[src/rtl/rr_mux_arbiter_pkg.sv]
// ----------------------------------------------------------------------------
// rr_mux_arbiter_pkg
// Shared definitions for the round-robin mux arbiter:
//   - NREQ          : number of requesters sharing the datapath
//   - ST_IDLE/GRANT : FSM state encoding
//   - onehot4()     : converts a 2-bit requester index into a one-hot grant
// ----------------------------------------------------------------------------
package rr_mux_arbiter_pkg;

    localparam int NREQ = 4;

    localparam logic [0:0] ST_IDLE  = 1'b0;
    localparam logic [0:0] ST_GRANT = 1'b1;

    function automatic logic [NREQ-1:0] onehot4(input logic [1:0] idx);
        onehot4 = 4'b0001 << idx;
    endfunction

endpackage

[src/rtl/rr_mux_arbiter_if.sv]
// ----------------------------------------------------------------------------
// rr_mux_arbiter_if
// Bundles the requester side and the downstream side of the arbiter.
//   req[3:0]      : request per requester (bit0=a .. bit3=d)
//   a, b, c, d    : requester data, WIDTH bits each
//   out_ready     : downstream accepts data this cycle
//   sel[1:0]      : registered mux select
//   gnt[3:0]      : registered one-hot grant, zero when idle
//   out_data      : selected requester data
//   out_valid     : selected data is valid
// Modports:
//   slave  - the arbiter itself
//   master - the environment driving requests and consuming output
// ----------------------------------------------------------------------------
interface rr_mux_arbiter_if #(
    parameter int WIDTH = 4
);
    logic [3:0]       req;
    logic [WIDTH-1:0] a;
    logic [WIDTH-1:0] b;
    logic [WIDTH-1:0] c;
    logic [WIDTH-1:0] d;
    logic             out_ready;
    logic [1:0]       sel;
    logic [3:0]       gnt;
    logic [WIDTH-1:0] out_data;
    logic             out_valid;

    modport slave (
        input  req, a, b, c, d, out_ready,
        output sel, gnt, out_data, out_valid
    );

    modport master (
        output req, a, b, c, d, out_ready,
        input  sel, gnt, out_data, out_valid
    );
endinterface

[src/rtl/rr_mux_arbiter_pick4.sv]
// ----------------------------------------------------------------------------
// rr_pick4
// Purely combinational round-robin picker for four requesters.
//   req[3:0]    : request vector
//   ptr[1:0]    : highest-priority index; scan goes ptr, ptr+1, ... wrapping
//   any         : at least one request is set
//   winner[1:0] : first set request at or above ptr (modulo 4)
// ----------------------------------------------------------------------------
module rr_pick4
    import rr_mux_arbiter_pkg::*;
(
    input  logic [NREQ-1:0] req,
    input  logic [1:0]      ptr,
    output logic            any,
    output logic [1:0]      winner
);

    logic [1:0] idx;
    logic       found;

    always_comb begin
        idx    = '0;
        found  = 1'b0;
        winner = '0;
        for (int i = 0; i < NREQ; i++) begin
            // 2-bit addition wraps 3 -> 0 naturally.
            idx = ptr + 2'(i);
            if (!found && req[idx]) begin
                winner = idx;
                found  = 1'b1;
            end
        end
        any = found;
    end

endmodule

[src/rtl/rr_mux_arbiter.sv]
// ----------------------------------------------------------------------------
// rr_mux_arbiter
// Round-robin arbiter sharing one 4:1 mux datapath among four requesters.
// A grantee keeps the path for up to HOLD_MAX transfers, then yields to the
// next requester in round-robin order. Hand-over between grantees happens
// without an idle cycle.
// Ports:
//   clk    : rising-edge clock
//   rst_n  : asynchronous active-low reset
//   bus    : rr_mux_arbiter_if.slave (requests, data, handshake, grant)
// Parameters:
//   WIDTH    : data width
//   HOLD_MAX : max consecutive transfers per grant (1..16)
// ----------------------------------------------------------------------------
module rr_mux_arbiter
    import rr_mux_arbiter_pkg::*;
#(
    parameter int WIDTH    = 4,
    parameter int HOLD_MAX = 4
) (
    input  logic                clk,
    input  logic                rst_n,
    rr_mux_arbiter_if.slave     bus
);

    localparam int CNT_W = (HOLD_MAX > 1) ? $clog2(HOLD_MAX) : 1;
    localparam logic [CNT_W-1:0] CNT_LAST = CNT_W'(HOLD_MAX - 1);

    logic [0:0]       state_q, state_d;
    logic [1:0]       sel_q,   sel_d;
    logic [NREQ-1:0]  gnt_q,   gnt_d;
    logic [1:0]       ptr_q,   ptr_d;
    logic [CNT_W-1:0] cnt_q,   cnt_d;

    logic [1:0]       pick_ptr;
    logic             pick_any;
    logic [1:0]       pick_winner;
    logic             valid;
    logic             xfer;
    logic             release_gnt;

    // While granted the only use of the picker is on release, where the
    // pointer advances to just past the current grantee; in IDLE the stored
    // pointer is used directly.
    assign pick_ptr = (state_q == ST_GRANT) ? (sel_q + 2'd1) : ptr_q;

    rr_pick4 u_pick (
        .req    (bus.req),
        .ptr    (pick_ptr),
        .any    (pick_any),
        .winner (pick_winner)
    );

    assign valid       = (state_q == ST_GRANT) && bus.req[sel_q];
    assign xfer        = valid && bus.out_ready;
    // Withdrawal releases immediately; otherwise release on the last
    // allowed transfer of the burst.
    assign release_gnt = !bus.req[sel_q] || (xfer && (cnt_q == CNT_LAST));

    always_comb begin
        state_d = state_q;
        sel_d   = sel_q;
        gnt_d   = gnt_q;
        ptr_d   = ptr_q;
        cnt_d   = cnt_q;
        case (state_q)
            ST_IDLE: begin
                if (pick_any) begin
                    state_d = ST_GRANT;
                    sel_d   = pick_winner;
                    gnt_d   = onehot4(pick_winner);
                    cnt_d   = '0;
                end
            end
            ST_GRANT: begin
                if (release_gnt) begin
                    ptr_d = sel_q + 2'd1;
                    cnt_d = '0;
                    if (pick_any) begin
                        sel_d = pick_winner;
                        gnt_d = onehot4(pick_winner);
                    end else begin
                        state_d = ST_IDLE;
                        gnt_d   = '0;
                    end
                end else if (xfer) begin
                    cnt_d = cnt_q + CNT_W'(1);
                end
                // Under backpressure everything holds; no timeout by design.
            end
            default: begin
                state_d = ST_IDLE;
                gnt_d   = '0;
                cnt_d   = '0;
            end
        endcase
    end

    always_ff @(posedge clk or negedge rst_n) begin
        if (!rst_n) begin
            state_q <= ST_IDLE;
            sel_q   <= '0;
            gnt_q   <= '0;
            ptr_q   <= '0;
            cnt_q   <= '0;
        end else begin
            state_q <= state_d;
            sel_q   <= sel_d;
            gnt_q   <= gnt_d;
            ptr_q   <= ptr_d;
            cnt_q   <= cnt_d;
        end
    end

    always_comb begin
        bus.out_data = bus.a;
        case (sel_q)
            2'd0:    bus.out_data = bus.a;
            2'd1:    bus.out_data = bus.b;
            2'd2:    bus.out_data = bus.c;
            default: bus.out_data = bus.d;
        endcase
    end

    assign bus.sel       = sel_q;
    assign bus.gnt       = gnt_q;
    assign bus.out_valid = valid;

endmodule
[src/flat_wrapper.sv]
// flat-port wrapper written by rule: the top's interface ports become plain ports
module rr_mux_arbiter_flat import rr_mux_arbiter_pkg::*;
#(
    parameter int WIDTH    = 4,
    parameter int HOLD_MAX = 4
)
  (clk, rst_n, bus_req, bus_a, bus_b, bus_c, bus_d, bus_out_ready, bus_sel, bus_gnt, bus_out_data, bus_out_valid);
  rr_mux_arbiter_if #(.WIDTH(WIDTH)) bus_i ();
  input  logic clk;
  input  logic rst_n;
  input wire logic [$bits(bus_i.req)-1:0] bus_req;
  input wire logic [$bits(bus_i.a)-1:0] bus_a;
  input wire logic [$bits(bus_i.b)-1:0] bus_b;
  input wire logic [$bits(bus_i.c)-1:0] bus_c;
  input wire logic [$bits(bus_i.d)-1:0] bus_d;
  input wire logic [$bits(bus_i.out_ready)-1:0] bus_out_ready;
  output wire logic [$bits(bus_i.sel)-1:0] bus_sel;
  output wire logic [$bits(bus_i.gnt)-1:0] bus_gnt;
  output wire logic [$bits(bus_i.out_data)-1:0] bus_out_data;
  output wire logic [$bits(bus_i.out_valid)-1:0] bus_out_valid;
  assign bus_i.req = bus_req;
  assign bus_i.a = bus_a;
  assign bus_i.b = bus_b;
  assign bus_i.c = bus_c;
  assign bus_i.d = bus_d;
  assign bus_i.out_ready = bus_out_ready;
  assign bus_sel = bus_i.sel;
  assign bus_gnt = bus_i.gnt;
  assign bus_out_data = bus_i.out_data;
  assign bus_out_valid = bus_i.out_valid;
  rr_mux_arbiter #(.WIDTH(WIDTH), .HOLD_MAX(HOLD_MAX)) u_core (.clk(clk), .rst_n(rst_n), .bus(bus_i));
endmodule
[config.mk]
export PLATFORM = asap7
export DESIGN_NAME = rr_mux_arbiter_flat
export DESIGN_NICKNAME = d
export VERILOG_FILES = /design/src/rtl/rr_mux_arbiter_pkg.sv /design/src/rtl/rr_mux_arbiter_if.sv /design/src/rtl/rr_mux_arbiter_pick4.sv /design/src/rtl/rr_mux_arbiter.sv /design/src/flat_wrapper.sv
export SDC_FILE = /design/constraint.sdc
export NUM_CORES = 1
export LEC_CHECK = 0
export BUFFER_PORTS_ARGS = -buffer_cell BUFx2_ASAP7_75t_R
export CAP_MARGIN = 20
export CORE_UTILIZATION = 50
export CORNER = TC
export CTS_CLUSTER_DIAMETER = 5
export DETAILED_ROUTE_END_ITERATION = 12
export GPL_TIMING_DRIVEN = 0
export HOLD_SLACK_MARGIN = 2.0
export MAX_ROUTING_LAYER = M5
export PLACE_DENSITY = 0.74
export SLEW_MARGIN = 20
export SYNTH_ARGS = -nofsm -noshare
export SYNTH_HDL_FRONTEND = slang
export SYNTH_SLANG_ARGS = --single-unit
[constraint.sdc]
# times in ps, capacitances in fF
create_clock -name clk -period 480 [get_ports clk]
set_input_delay 24 -clock clk [delete_from_list [all_inputs] [get_ports clk]]
set_output_delay 24 -clock clk [all_outputs]
set_load 5 [all_outputs]
**After elaboration in Yosys (flattened, before gate mapping)**

Cells that the tools add are included.

- Flip-flop bits (word level): 11
- Logic and storage cells: 72
- Input bits: 23
- Output and inout port bits: 11

- Bitwise gates (word level): 1
- Mux-type cells: 34
- Order comparisons: 5
- Equality and inequality tests: 6
- Reduce and logical (&&, ||, !) cells: 15
- Shifts and indexed selects: 1
- $add $sub $neg: 5

Operators by type and width:

| kind | count |
|---|---|
| 2-bit two-way mux | 10 |
| 2-bit by 3-bit < comparator with 1-bit output (second input constant) | 5 |
| 4-bit two-way mux | 3 |
| 4-bit one-hot mux with 3 select lines | 1 |
| 1-bit two-way mux | 11 |
| 1-bit binary-select mux with 2-bit select | 5 |
| 2-bit one-hot mux with 2 select lines | 2 |
| 4-bit one-hot mux with 2 select lines | 1 |
| 2-bit by 1-bit adder with 2-bit output (second input constant) | 3 |
| 1-bit logical AND | 6 |
| 2-bit AND reduction | 3 |
| 2-bit adder (second input constant) | 2 |
| 2-bit equality test (second input constant) | 2 |
| 1-bit zero test | 4 |
| 1-bit by 2-bit left shift with 4-bit output (first input constant) | 1 |
| 3-bit inequality test (second input constant) | 1 |
| 2-bit by 1-bit equality test with 1-bit output (second input constant) | 1 |
| 2-bit zero test | 1 |
| 2-bit by 1-bit inequality test with 1-bit output (second input constant) | 1 |
| 2-bit inequality test (second input constant) | 1 |
| 1-bit one-hot mux with 2 select lines | 1 |
| 1-bit logical OR | 1 |
| 1-bit NOT | 1 |

**Depth between registers and ports, before layout**

Gate-level depths: netlist (run 1).

- Depth after elaboration: 18
- Mapped depth: 7
- Gate-level depth less buffers: 5

**By module**

From an unflattened synthesis (run 1), not the netlist that was laid out.

- Cell total of the unflattened synthesis: 104
- Area, all modules: 13.239 um^2

Modules (own cells, without submodules):

| module | instances | area each (um^2) | cells each | sequential area each (um^2) |
|---|---|---|---|---|
| rr_mux_arbiter | 1 | 12.043 | 91 | 4.170 |
| rr_pick4 | 1 | 1.196 | 13 | 0.000 |

**Worst setup path after synthesis (run 1)**

No wires, ideal clock.

- Kind: reg-to-reg
- Start: register u_core.sel_q[1] (netlist: u_core.bus.sel[1])
- End: register u_core.cnt_q[0]
- Required time: 460.8 ps
- Path buffers: 1
- Library setup time: 19.2 ps
- Clock period less this slack: 265.2 ps
- Stages on the path, launching flop included: 7
- Slack: 214.8 ps
- Data arrival time: 246.0 ps
- Path through: DFFASRHQNx1 -> BUFx6f -> INVx4 -> OA211x2 -> OR3x1 -> INVx1 -> AO22x2

- Elaborated cells on any way between the ends: 35
- Classes of those cells: 4 x add/sub; 2 x eq/ne; 17 x mux; 12 x reduce/logical

RTL lines:

| what | line | text |
|---|---|---|
| from (decl) | rr_mux_arbiter.sv:30 | `logic [1:0] sel_q, sel_d;` |
| from (signal assigned) | rr_mux_arbiter.sv:108 | `sel_q <= sel_d;` |
| 1-bit binary-select mux with 2-bit select (*) | rr_mux_arbiter.sv:54 | `assign valid = (state_q == ST_GRANT) && bus.req[sel_q];` |
| 1-bit two-way mux (not written as such) (*) | rr_mux_arbiter.sv:54 |  |
| 1-bit logical AND (*) | rr_mux_arbiter.sv:54 |  |
| net bus_out_valid | flat_wrapper.sv:20 | `output wire logic [$bits(bus_i.out_valid)-1:0] bus_out_valid;` |
| 1-bit logical AND (*) | rr_mux_arbiter.sv:55 | `assign xfer = valid && bus.out_ready;` |
| 1-bit logical AND | rr_mux_arbiter.sv:58 | `assign release_gnt = !bus.req[sel_q] \|\| (xfer && (cnt_q == CNT_LAST));` |
| 1-bit logical OR | rr_mux_arbiter.sv:58 |  |
| 2-bit two-way mux / 3-bit inequality test (equally long branches) | n/a |  |
| 2-bit one-hot mux with 2 select lines / 2-bit AND reduction (equally long branches) | n/a |  |
| to (signal assigned) | rr_mux_arbiter.sv:111 | `cnt_q <= cnt_d;` |
| to (decl) | rr_mux_arbiter.sv:33 | `logic [CNT_W-1:0] cnt_q, cnt_d;` |

Mark *: on every way through the listed nets, which the timed path passes. The rest lies on a longest branch. The select of a mux whose other input is x is not followed.
A chain may end at the register's enable or synchronous reset.

**Final worst setup path (run 1)**

- Start: register u_core.sel_q[1] (netlist: u_core.bus.sel[1])
- End: output port bus_out_valid

- Longest elaborated chain between the ends: 3

Ends and longest elaborated chain:

| what | line |
|---|---|
| 1-bit binary-select mux with 2-bit select | rr_mux_arbiter.sv:54 |
| 1-bit two-way mux (not written as such) | rr_mux_arbiter.sv:54 |
| 1-bit logical AND | rr_mux_arbiter.sv:54 |
| to (decl) | flat_wrapper.sv:20 |

Every way passes these cells. The select of a mux whose other input is x is not followed.

==> results.cfg, run 1 <==
[cells_and_area]
final_util = 0.6725
n_fill_cell = 182
syn_to_final_growth_pct = 28.47
drive_gt1_frac = 0.4886
antenna_cells = 0
multiInputGateArea_sq_um = 9.754
design_area_sq_um = 20.00
seq_area_sq_um = 4.170
final_nets = 200

[placement]
portBuffers = 31
dp_slack_ps = 211.2
gp_congestion = 0.5442
dp_hpwl_um = 269.4
placed_cell_area_sq_um = 19.44

[die]
io-pin-count = 34
fp.coreArea_sq_um = 29.74
die_y_um = 7.580
die-area_sq_um = 57.46
die_w_um = 7.580
std_cell_rows = 20
start_util = 0.5235

[critical_path]
cp.required_ps = 456
worstPathCellList = BUFx6f, INVx4, OA211x2, OR3x1, INVx1, BUFx2
path_class = flop to output pin
crit-reg2reg-launch = u_core.bus.sel[0]
cpMaxStageDelayCell = DFFASRHQNx1
crit_start = u_core.bus.sel[1]
cp-end-kind = output pin
rr_endpoint = u_core.bus.gnt[3]
slowest_delay_ps = 61
start_kind = flop
r2r_slack_ps = 212
cp.arrival_ps = 285
reg2reg_depth = 6
worstPathMaxFanout = 10

[timing]
max_freq_ghz = 3.237
finalCritPeriodShare = 0.6437
finClkSkew_ps = 3.906
fin_setup_tns_ps = 0
worst_slew_pin_slew_ps = 51.15
slew_headroom = 0.8402
hold_viol = 0
layout_setup_ws_ps = 171.0
setup_violations = 0
rsz0062_at_grt = no
finalHoldWorstSlack_ps = 8.129
slew_viol_final = 0
fin_crit_ps = 309.0

[pwr]
ir_worst_vdd_mv = 6.361
intPower_uw = 145.4
switching_power_uw = 124.6
p_seq_frac = 0.178
combPwrFrac = 0.730
power_leakage_nw = 14.99
powerDensity_nw_per_um2 = 13490
pwr-share-clk = 0.092
swShare = 0.4614

[cts]
tritoncts = built
cts_resized = 0
postCtsSetupBuffers = 0
htreeDepth = 1
cts_root_buf = BUFx2
cts_made_buffers = 3
hold_buffers = 2
clock_latency_ps = 42
cts_sinks = 11
cts_buffer_depth = 2
cts.reportedPaths.clkPinSlew_ps = 24

[global_route]
grt.busiest_layer = M3
grt_pass1_vias = 1226
grt_use_total = 0.09123
use_m4 = 0.02637
grt_max_degree = 12
grt_use_m2 = 0.1454
grt_pass1_wl_um = 534
grtUsagem3 = 0.1466
grt_overflow_total = 0

[yosys]
synthCells = 129
synth_cell_types = 30
ys_seq_elements = 11
avgSynthCellArea_sq_um = 0.1207
synth.top_cell.area_share = 0.2678
synth_top_area_cell = DFFASRHQNx1
netlist_area_sq_um = 15.57
synth_area_leaders = DFFASRHQNx1 27%, AO21x1 7.3%, AND2x2 6.2%
seq_area_frac_synth = 0.2678
ys_warn_count = 1

[routing]
drc = 0
drt_iter0_markers = 20
wl_per_cell_um = 1.574
vias = 1300
finalWirelength_um = 340
first_pass_iters = 3
ant_nets = 0
viasPerCell = 6.019

[worst_hold_path]
hold_path_class = input port to asynchronous set/reset pin

[flow_run]
maxCapViolations = 0

[run_status]
outcome = finished, final reports clean
-- cell usage after synthesis (all sizes together) --
cell,number
OR2,8
AO22,2
OA211,2
AND3,6
AO33,1
AO32,4
INV,16
OAI21,5
AO31,2
DFFASRHQN,11
NAND2,6
OA31,2
TIEHI,1
OA21,9
OR4,4
NOR2,7
XOR2,1
BUF,8
AOI21,4
AO21,13
AND2,12
AND4,2
OR3,3
-- sequential cells by signal, indices dropped and copies added (netlist names) --
signal          count
u_core.ptr_q        2
u_core.bus.gnt      4
u_core.bus.sel      2
u_core.state_q      1
u_core.cnt_q        2
-- kinds of logic (layout without fill, tap and decap cells) --
| family | Yosys count | count (layout) | synth area share |
|---|---|---|---|
| buf+inv | 24 | 61 | 0.1030 |
| other cells | 1 | 11 | 0.002809 |
| xor+xnor | 1 | 1 | 0.01124 |
| compound gates | 44 | 44 | 0.3305 |
| simple gates | 48 | 48 | 0.2846 |
| flops | 11 | 11 | 0.2678 |
-- critical path: cells and delay by family, from the launching register on --
| family | cells | cell delay [ps] |
|---|---|---|
| buffers and inverters | 4 | 91 |
| AO/OA/AOI/OAI | 1 | 46 |
| AND/OR/NAND/NOR | 1 | 42 |
| flip-flops | 1 | 61 |
-- how the worst max path moves through the flow --
stage | endpoint | slack [ps]
4_1_cts | bus_out_data[2] | 172
5_1_grt | bus_out_valid | 164
2_1_floorplan | u_core.cnt_q[0] | 215
6_report | bus_out_valid | 171
3_3_place_gp | u_core.bus.gnt[3] | 217
3_5_place_dp | u_core.bus.gnt[3] | 211
-- metrics by stage --
| step | total power [mW] | cells |
|---|---|---|
| after floorplan | 0.2119 | 139 |
| after global placement | 0.2429 | 210 |
| after detailed placement | 0.2456 | 210 |
| after CTS | 0.2708 | 216 |
| after global routing | 0.2788 | 216 |
| final | 0.2699 | 216 |
-- cells in the final DEF (no fill, tap or decap), drive strengths merged --
cell | synthesis | layout
DFFASRHQN | 11 | 11
TIEHI | 1 | 11
INV | 16 | 16
AO33 | 1 | 1
OR2 | 8 | 8
AND4 | 2 | 2
AO32 | 4 | 4
OAI21 | 5 | 5
OA21 | 9 | 9
NOR2 | 7 | 7
NAND2 | 6 | 6
AND2 | 12 | 12
AO22 | 2 | 2
AND3 | 6 | 6
AO21 | 13 | 13
AO31 | 2 | 2
OR4 | 4 | 4
OA211 | 2 | 2
AOI21 | 4 | 4
BUF | 8 | 45
OA31 | 2 | 2
OR3 | 3 | 3
XOR2 | 1 | 1
-- cell type report --
type | instances | share of cell area
tie cells | 11 | 0.02405
well taps | 40 | 0.05831
multi-input cells | 93 | 0.4876
clock buffers | 4 | 0.02114
flip-flops and latches | 11 | 0.2085
repair buffers | 33 | 0.1203
plain buffers | 8 | 0.04155
inverters | 16 | 0.03863
-- per-layer routing --
layer  wire (um)  up-vias
M1             -      527
M4            35       18
M7             0        -
M3           164       82
M2           124      673
M5            15        0
M6             0        0
-- power groups by stage --
| stage | logic, mW | registers [mW] | clock network, mW |
|---|---|---|---|
| 2_1_floorplan | 0.164 | 0.0480 | 0 |
| 3_3_place_gp | 0.194 | 0.0488 | 0 |
| 3_5_place_dp | 0.197 | 0.0490 | 0 |
| 4_1_cts | 0.198 | 0.0482 | 0.0248 |
| 5_1_grt | 0.204 | 0.0487 | 0.0256 |
| 6_report | 0.197 | 0.0481 | 0.0248 |
Note: power is estimated with default switching activity, not from simulation.
==> inputs of run 2 (changes only) <==
Settings changed: CORE_UTILIZATION 50 to 48, PLACE_DENSITY 0.74 to 0.75.
Clock period 480 ps to 250 ps, I/O delays scaled along.
==> results.cfg, run 2 (synthesized netlist as in run 1, its figures left out) <==
[cts]
clock_latency_ps = 40
cts_buffer_depth = 2
htreeDepth = 1
cts_root_buf = BUFx2
tritoncts = built
cts_sinks = 11
cts_made_buffers = 3
cts.reportedPaths.clkPinSlew_ps = 21

[critical_path]
start_kind = flop
worstPathMaxFanout = 6
cpMaxStageDelayCell = DFFASRHQNx1
cp_common_cell = BUFx6f
worst-path-buf-inv = 3
cp.arrival_ps = 256
path_class = flop to output pin
cp.required_ps = 238
worstPathCellList = BUFx6f, BUFx12f, AND2x4, AO21x1, OR2x2, OA21x2, BUFx6f
cp-end-kind = output pin
cp_top_family = buffers and inverters
slowest_delay_ps = 68

[global_route]
grt.busiest_layer = M3
grt_pass1_wl_um = 609
use_m4 = 0.02332
grt_overflow_total = 0
grt_max_degree = 12
grtUsagem3 = 0.1667
grt_use_m2 = 0.1639
grt_pass1_vias = 1400
grt_use_total = 0.1010

[pwr]
p_total_uw = 621.1
intPower_uw = 356.7
swShare = 0.4257
pwr-share-clk = 0.054
powerDensity_nw_per_um2 = 27470
combPwrFrac = 0.795
switching_power_uw = 264.4
power_leakage_nw = 18.89
p_seq_frac = 0.151
ir_worst_vdd_mv = 15.57

[cells_and_area]
antenna_cells = 0
drive_gt1_frac = 0.5567
syn_to_final_growth_pct = 45.23
largest_reg_flops = 4
final_nets = 218
final_common_cell = BUFx2
final_util = 0.7457
mostFrequentLayoutCells = 34 x BUFx2, 16 x BUFx3, 13 x AO21x1, 12 x INVx1
design_area_sq_um = 22.61
final_cells = 234

[timing]
fin_setup_tns_ps = -109.9
finClkSkew_ps = 2.378
slew_headroom = 0.8352
setup_violations = 11
hold_viol = 0
slew_viol_final = 0
layout_setup_ws_ps = -18.15
worst_slew_pin_slew_ps = 52.73
finalCritPeriodShare = 1.073
fin_crit_ps = 268.1
finalHoldWorstSlack_ps = 6.945
rsz0062_at_grt = yes
max_freq_ghz = 3.729

[worst_hold_path]
hold_path_class = input port to flop

[routing]
viasPerCell = 6.009
first_pass_iters = 2
wl_per_cell_um = 1.526
ant_nets = 0
vias = 1406
finalWirelength_um = 357
drt_iter0_markers = 47
drc = 0

[run_status]
violations = negative setup slack
outcome = finished, violations left

[placement]
portBuffers = 31
placed_cells = 210
gp_congestion = 0.5556
dp_slack_ps = -13.78
dp_hpwl_um = 261.7
placed_cell_area_sq_um = 19.45

[die]
std_cell_rows = 20
die-area_sq_um = 59.21
die_w_um = 7.695
fp.coreArea_sq_um = 30.33
io-pin-count = 34
die_y_um = 7.695
start_util = 0.5135

[flow_run]
maxCapViolations = 0
run 2: final cells by class:
cell class | count | area, sq um
Multi-Input combinational cell | 93 | 10.18
Fill cell | 144 | 7.713
Timing Repair Buffer | 51 | 4.403
Sequential cell | 11 | 4.170
Tap cell | 40 | 1.166
Buffer | 8 | 1.137
Inverter | 16 | 0.7873
Tie cell | 11 | 0.4811
Clock buffer | 4 | 0.2916
run 2: worst paths after layout:
| kind | start | endpoint | slack (ps) | cells after the start |
|---|---|---|---|---|
| worst max-delay path | u_core.bus.sel[0] | bus_out_data[0] | -18 | 7 |
| worst min-delay path | bus_out_ready | u_core.cnt_q[0] | 7 | 3 |
| worst max register to register | u_core.state_q | u_core.bus.gnt[0] | -6 | 6 |
| worst min register to register | u_core.bus.gnt[2] | u_core.bus.gnt[2] | 69 | 2 |
| max in group asynchronous | rst_n | u_core.bus.sel[0] | 217 | 4 |
| min in group asynchronous | rst_n | u_core.cnt_q[0] | 14 | 4 |
run 2: per-layer routing:
| layer | vias up | routed length [um] |
|---|---|---|
| M5 | 0 | 16 |
| M1 | 562 | - |
| M2 | 750 | 130 |
| M3 | 75 | 183 |
| M7 | - | 0 |
| M6 | 0 | 0 |
| M4 | 19 | 27 |
run 2: what timing repair did:
| action | in CTS | in global routing |
|---|---|---|
| setup endpoints to repair | 10 | 14 |
| hold buffers | 3 | 0 |
| hold endpoints to repair | 11 | 0 |
| cloned | 2 | 1 |
| gates resized for setup | 32 | 1 |
| setup buffers | 14 | 0 |
| pin swaps | 24 | 12 |
run 2: tightest hold or removal path, cell delays in order:
cell and delay (ps):
BUFx2 20, OAI21x1 10, AO22x2 20
run 2: power by group through the flow:
stage | logic, mW | clock network, mW | registers (mW)
global route | 0.512 | 0.0351 | 0.0954
CTS | 0.488 | 0.0333 | 0.0940
floorplan | 0.316 | 0 | 0.0921
detailed placement | 0.377 | 0 | 0.0939
global placement | 0.374 | 0 | 0.0936
finish | 0.494 | 0.0333 | 0.0939
